File: src/rtl/ppu_pixel_fifo.sv
// ppu_pixel_fifo: show-ahead elastic buffer between the PPU pixel pipeline
// and VGA scan-out. Each entry is a 6-bit NES palette index tagged with a
// start-of-frame bit. A three-state FSM holds the reader off until a frame
// boundary arrives. After an overflow it restarts the queue on the next
// start-of-frame word.
module ppu_pixel_fifo #(
   parameter int DATA_W = 6,
   parameter int DEPTH  = 512,
   parameter int ADDR_W = 9
) (
   input  logic              clk,
   input  logic              reset,
   input  logic              wr_en,
   input  logic [DATA_W-1:0] wr_idx,
   input  logic              wr_sof,
   output logic              full,
   input  logic              rd_en,
   output logic [DATA_W-1:0] rd_idx,
   output logic              rd_sof,
   output logic              empty,
   output logic [ADDR_W:0]   level,
   output logic              overflow,
   output logic              underflow,
   input  logic              clr_err,
   output logic              frame_sync
);

   typedef struct packed {
      logic              sof;
      logic [DATA_W-1:0] idx;
   } pix_t;

   typedef enum logic [1:0] {
      IDLE   = 2'd0,
      RUN    = 2'd1,
      RESYNC = 2'd2
   } state_t;

   // Palette index shown to the VGA side whenever nothing valid is presentable.
   localparam logic [DATA_W-1:0] BLANK_IDX = DATA_W'(6'h0F);
   localparam logic [ADDR_W:0]   FULL_LVL  = (ADDR_W+1)'(DEPTH);

   state_t            state;
   logic [ADDR_W-1:0] wr_ptr;
   logic [ADDR_W-1:0] rd_ptr;
   logic [ADDR_W:0]   level_q;
   pix_t              mem [DEPTH];
   pix_t              head;
   pix_t              wr_word;

   logic in_run;
   logic restart;
   logic push;
   logic pop;
   logic drop;
   logic rd_err;
   logic show;

   assign level   = level_q;
   assign empty   = (level_q == '0);
   assign full    = (level_q == FULL_LVL);
   assign wr_word = {wr_sof, wr_idx};
   assign head    = mem[rd_ptr];

   // Event decode. Outside RUN, only a start-of-frame write does anything.
   // That write restarts the queue at address 0. Inside RUN, a write into a
   // full queue is accepted only if a pop frees a slot on the same edge.
   always_comb begin
      in_run  = (state == RUN);
      restart = (state != RUN) && wr_en && wr_sof;
      pop     = in_run && rd_en && !empty;
      push    = in_run && wr_en && (!full || rd_en);
      drop    = in_run && wr_en && full && !rd_en;
      rd_err  = in_run && rd_en && empty;
      show    = in_run && !empty;
   end

   // Show-ahead head: present the head word only while RUN has data.
   always_comb begin
      rd_idx = BLANK_IDX;
      rd_sof = 1'b0;
      if (show) begin
         rd_idx = head.idx;
         rd_sof = head.sof;
      end
   end

   // Storage array. It has no reset, so stale words are simply overwritten later.
   always_ff @(posedge clk) begin
      if (restart)
         mem[0] <= wr_word;
      else if (push)
         mem[wr_ptr] <= wr_word;
   end

   // Pointer and occupancy bookkeeping. A restart puts the SOF word at slot 0.
   always_ff @(posedge clk or posedge reset) begin
      if (reset) begin
         wr_ptr  <= '0;
         rd_ptr  <= '0;
         level_q <= '0;
      end else if (restart) begin
         wr_ptr  <= ADDR_W'(1);
         rd_ptr  <= '0;
         level_q <= (ADDR_W+1)'(1);
      end else begin
         if (push)
            wr_ptr <= wr_ptr + ADDR_W'(1);
         if (pop)
            rd_ptr <= rd_ptr + ADDR_W'(1);
         case ({push, pop})
            2'b10:   level_q <= level_q + (ADDR_W+1)'(1);
            2'b01:   level_q <= level_q - (ADDR_W+1)'(1);
            default: level_q <= level_q;
         endcase
      end
   end

   // Frame alignment FSM: wait for SOF, run, and fall back to RESYNC on overflow.
   always_ff @(posedge clk or posedge reset) begin
      if (reset) begin
         state <= IDLE;
      end else begin
         case (state)
            IDLE:    if (restart) state <= RUN;
            RUN:     if (drop)    state <= RESYNC;
            RESYNC:  if (restart) state <= RUN;
            default: state <= IDLE;
         endcase
      end
   end

   // Sticky error flags. A set event wins over a clear on the same edge.
   always_ff @(posedge clk or posedge reset) begin
      if (reset) begin
         overflow  <= 1'b0;
         underflow <= 1'b0;
      end else begin
         overflow  <= (overflow  && !clr_err) || drop;
         underflow <= (underflow && !clr_err) || rd_err;
      end
   end

   // Pulse one cycle after a start-of-frame word leaves the queue.
   always_ff @(posedge clk or posedge reset) begin
      if (reset)
         frame_sync <= 1'b0;
      else
         frame_sync <= pop && head.sof;
   end

endmodule

File: config.mk
export PLATFORM = ihp-sg13g2
export DESIGN_NAME = ppu_pixel_fifo
export DESIGN_NICKNAME = d
export VERILOG_FILES = /design/src/rtl/ppu_pixel_fifo.sv
export SDC_FILE = /design/constraint.sdc
export NUM_CORES = 2
export LEC_CHECK = 0
export ABC_CLOCK_PERIOD_IN_PS = 2300
export BUFFER_PORTS_ARGS = -buffer_cell sg13g2_buf_2
export CORE_MARGIN = 18
export CORE_UTILIZATION = 54
export DETAILED_ROUTE_END_ITERATION = 10
export PLACE_DENSITY = 0.77
export SYNTH_ARGS = -nofsm -noshare
export SYNTH_HDL_FRONTEND = slang
export SYNTH_SLANG_ARGS = --single-unit
File: constraint.sdc
create_clock -name clk -period 2.3 [get_ports clk]
set_input_delay 0.23 -clock clk [delete_from_list [all_inputs] [get_ports clk]]
set_output_delay 0.23 -clock clk [all_outputs]
set_load 0.01 [all_outputs]
==> results.py <==
metrics = {
    "worst_setup_path": {
        "startpoint_type": "flop",
        "worst_path_most_repeated_cell": "buf_2",
        "cp_max_fo": 8,
        "crit_path_cell_trace": "buf_2, buf_16, buf_16, buf_2, buf_16, mux4_1, nor2_1, nor3_2, buf_2, a221oi_1, a221oi_1, buf_2, a221oi_1, buf_2, a221oi_1, buf_2, or3_2, buf_8",
        "slowest_delay_ns": 0.36,
        "worst_setup_path_end_kind": "output port",
        "cp_num_buf_inv": 10,
        "path_delay_family": "buffers and inverters",
        "required_ns": 2.07,
        "critPathKind": "reg -> out",
        "critPathSlowestCell": "a221oi_1",
        "cp.arrival_ns": 3.33,
    },
    "timing": {
        "fin_skew_ns": 0.03826,
        "slew_headroom_pct": 69.31,
        "fmax_mhz": 281.1,
        "tightestPinTransition_ns": 0.7696,
        "setup-tns-final_ns": -8.630,
        "rsz0062_at_grt": "yes",
        "timing.final.hold_violations": 0,
        "setup_violations": 8,
        "fin_crit_ns": 3.557,
        "worst_slack_ns": -1.257,
        "slew_violations": 0,
        "finalCritPeriodShare_pct": 154.6,
        "drv_fanout": 4,
    },
    "clock_tree": {
        "clock_path_buffers": 5,
        "h-tree-depth": 7,
        "clk_pin_slew_worst_paths_ns": 0.02,
        "root_buffer": "buf_16",
        "cts_buffers": 650,
        "clkSinkCount": 3617,
        "cts_tree": "done",
        "clk_latency_ns": 0.57,
    },
    "synthesis": {
        "synth_flop_cell": "dfrbpq_1",
        "synth.distinct_cells": 44,
        "synth_area_mm2": 0.3208,
        "avgSynthCellArea_um2": 28.07,
        "ys_ff_latch": 3617,
        "syn_inst": 11430,
        "yosysWarnings": 1,
        "seq_area_frac_synth_pct": 55.23,
    },
    "detailed_routing": {
        "wl_metal4_um": 29910,
        "antenna_left": 0,
        "num_vias": 106200,
        "wl_per_cell_um": 43.25,
        "drc": 0,
        "drt-vias-per-instance": 6.401,
        "drt-initial-drc-count": 6841,
        "first_pass_iters": 5,
        "metal2_length_um": 355100,
        "wl_um": 717300,
        "route.metal3.wl_um": 328800,
    },
    "power_and_ir_drop": {
        "swShare_pct": 20.27,
        "switching_power_uw": 40520,
        "clkPwrFrac_pct": 33.0,
        "leakage_uw": 16.20,
        "internal_power_uw": 159300,
        "combPwrFrac_pct": 22.6,
        "ir_worst_vdd_mv": 12.71,
        "p_per_area_mw_per_mm2": 520.4,
        "pwr-share-seq_pct": 44.4,
    },
    "grt": {
        "grt_max_degree": 17,
        "antenna_found_initial": 6,
        "grt_usage_pct": 13.76,
        "grt_pass1_wl_um": 1004000,
        "grt_overflow": 0,
        "grt_pass1_vias": 112200,
    },
    "floorplan": {
        "nWellTaps": 0,
        "coreArea_mm2": 0.5912,
        "dieArea_mm2": 0.6509,
        "row_count": 203,
        "die_h_um": 806.8,
        "start_util_pct": 54.27,
        "fp.dieW_um": 806.8,
        "ios": 34,
    },
    "outcome": {
        "violations": "fanout limit, setup timing",
        "status": "finished, violations left",
    },
    "layout": {
        "drive_above_1_share_pct": 14.34,
        "fin_util_pct": 64.98,
        "fill_cells": 24720,
        "nNetsFinal": 16540,
        "synthToLayoutAreaGrowth_pct": 19.72,
    },
    "place": {
        "io_buffers": 33,
        "dp_hpwl_um": 538400,
        "routabilityCongestion": 0.5224,
    },
    "worst_hold_path": {
        "holdCritPathClass": "reg -> reg",
    },
    "flow_run": {
        "maxCapViolCount": 0,
    },
}
[through the flow]
step / total power (uW) / worst slack, ns / cells / hold slack [ns] / instance area [um^2]
global placement: 132300 / -1.175 / 15800 / 0.2843 / 349400
finish: 199900 / -1.257 / 16590 / 0.3132 / 384100
CTS: 198800 / -1.619 / 16560 / 0.04965 / 383400
global route: 203500 / -1.753 / 16580 / 0.006160 / 384100
detailed placement: 132500 / -1.118 / 15800 / 0.2912 / 349400
floorplan: 119300 / 0.5076 / 15010 / 0.2661 / 346800
[cells by family (layout without fill, tap and decap cells)]
family / after synthesis / count (layout) / synth area share [%]
compound gates: 440 / 440 / 1.427
other cells: 1 / 3585 / 0.002262
flops: 3617 / 3617 / 55.23
buf+inv: 1487 / 3058 / 7.588
mux: 4641 / 4641 / 32.21
xor+xnor: 17 / 17 / 0.07691
simple gates: 1227 / 1227 / 3.467
[worst paths after layout]
check / from / to / slack (ns) / depth (start not counted)
max in group asynchronous: reset / rd_ptr[3]$_DFFE_PP0P_ / 1.35 / 5
setup / recovery: rd_ptr[0]$_DFFE_PP0P_ / rd_idx[3] / -1.26 / 18
setup reg to reg: rd_ptr[0]$_DFFE_PP0P_ / frame_sync$_DFF_PP0_ / -0.45 / 15
min in group asynchronous: reset / level[9]$_DFFE_PP0P_ / 0.52 / 3
hold / removal: state[1]$_DFFE_PP0P_ / state[1]$_DFFE_PP0P_ / 0.31 / 2
hold reg to reg: state[1]$_DFFE_PP0P_ / state[1]$_DFFE_PP0P_ / 0.31 / 2
[Yosys cell counts, drive strengths merged, types with 5 or more instances]
cell type	count	share of area, %
a21oi	72	0.21
mux2	3684	21
and4	8	0.036
a221oi	65	0.29
xnor2	15	0.068
a22oi	102	0.34
nor2	414	1.1
dfrbpq	3617	55
nand3	36	0.10
and2	38	0.11
a21o	11	0.044
or2	21	0.062
nand2	398	1.0
nor4	22	0.081
buf	1456	7.5
inv	31	0.055
nor2b	18	0.052
nand4	45	0.15
o21ai	190	0.54
or3	5	0.020
mux4	957	11
nor3	65	0.20
nand2b	144	0.41
and3	5	0.020
nand3b	5	0.020
[cells in the final DEF, fill, tap and decap left out, drive strengths merged]
cell and n:
dfrbpq 3617, nand2b 144, and4 8, and2 38, mux4 957, or2 21, xnor2 15, a21oi 72
tiehi 3584, nor2 414, nor2b 18, xor2 2, buf 3014, nand2 398, nand3 36, nor3 65
a221oi 65, a22oi 102, o21ai 190, dlygate4sd3 12, nand3b 5, mux2 3684, inv 32, antennanp 1
or4 3, nor4 22, a21o 11, or3 5, and3 5, nand4 45
[routing by layer]
metal	vias to the layer above	part of all wire [%]	global-route usage, %
Metal1	52150	-	-
Metal3	2905	46	23.15
Metal4	125	4.2	0.7614
Metal5	-	0.48	0.1676
Metal2	50980	50	31.71
[repair_timing]
item                       in CTS  in global routing
resized for setup             195                 61
setup buffers                  43                 28
setup endpoints to repair     370                998
hold buffers                   11                  1
pin swaps                      41                 30
cloned                          0                  0
hold endpoints to repair       25                  4
[state kept, by name, indices dropped and copies added, names as in the netlist]
name        cells
frame_sync      1
level          10
mem          3584
overflow        1
rd_ptr          9
state           2
underflow       1
wr_ptr          9
[worst reg2reg max path, stage delays in order, from the launching register on]
cell and delay, ns:
dfrbpq_2 0.21, buf_16 0.09, buf_1 0.07, buf_4 0.11, buf_16 0.10, buf_8 0.10, mux4_1 0.23, mux4_1 0.20
a22oi_1 0.29, nand4_1 0.25, buf_4 0.13, a221oi_1 0.41, buf_4 0.24, nor4_2 0.05, buf_2 0.11, and2_1 0.08
[power groups by stage]
stage	Clock [uW]	Sequential (uW)	Combinational [uW]
floorplan	0	89000	30300
global placement	0	89300	43000
detailed placement	0	89300	43100
CTS	65700	88700	44500
global route	68200	88800	46600
finish	66000	88700	45200
[final cells by class]
| type | count | area (um^2) | share of cell area (%) |
|---|---|---|---|
| Sequential cell | 3617 | 177200 | 46.13 |
| Clock inverter | 1 | 5.443 | 0.001417 |
| Tie cell | 3584 | 26010 | 6.772 |
| Clock buffer | 710 | 32210 | 8.385 |
| Timing Repair Buffer | 2316 | 28800 | 7.499 |
| Multi-Input combinational cell | 6325 | 119700 | 31.16 |
| Inverter | 31 | 181.4 | 0.04724 |
| Antenna cell | 1 | 5.443 | 0.001417 |
(Power assumes the default switching activity.)
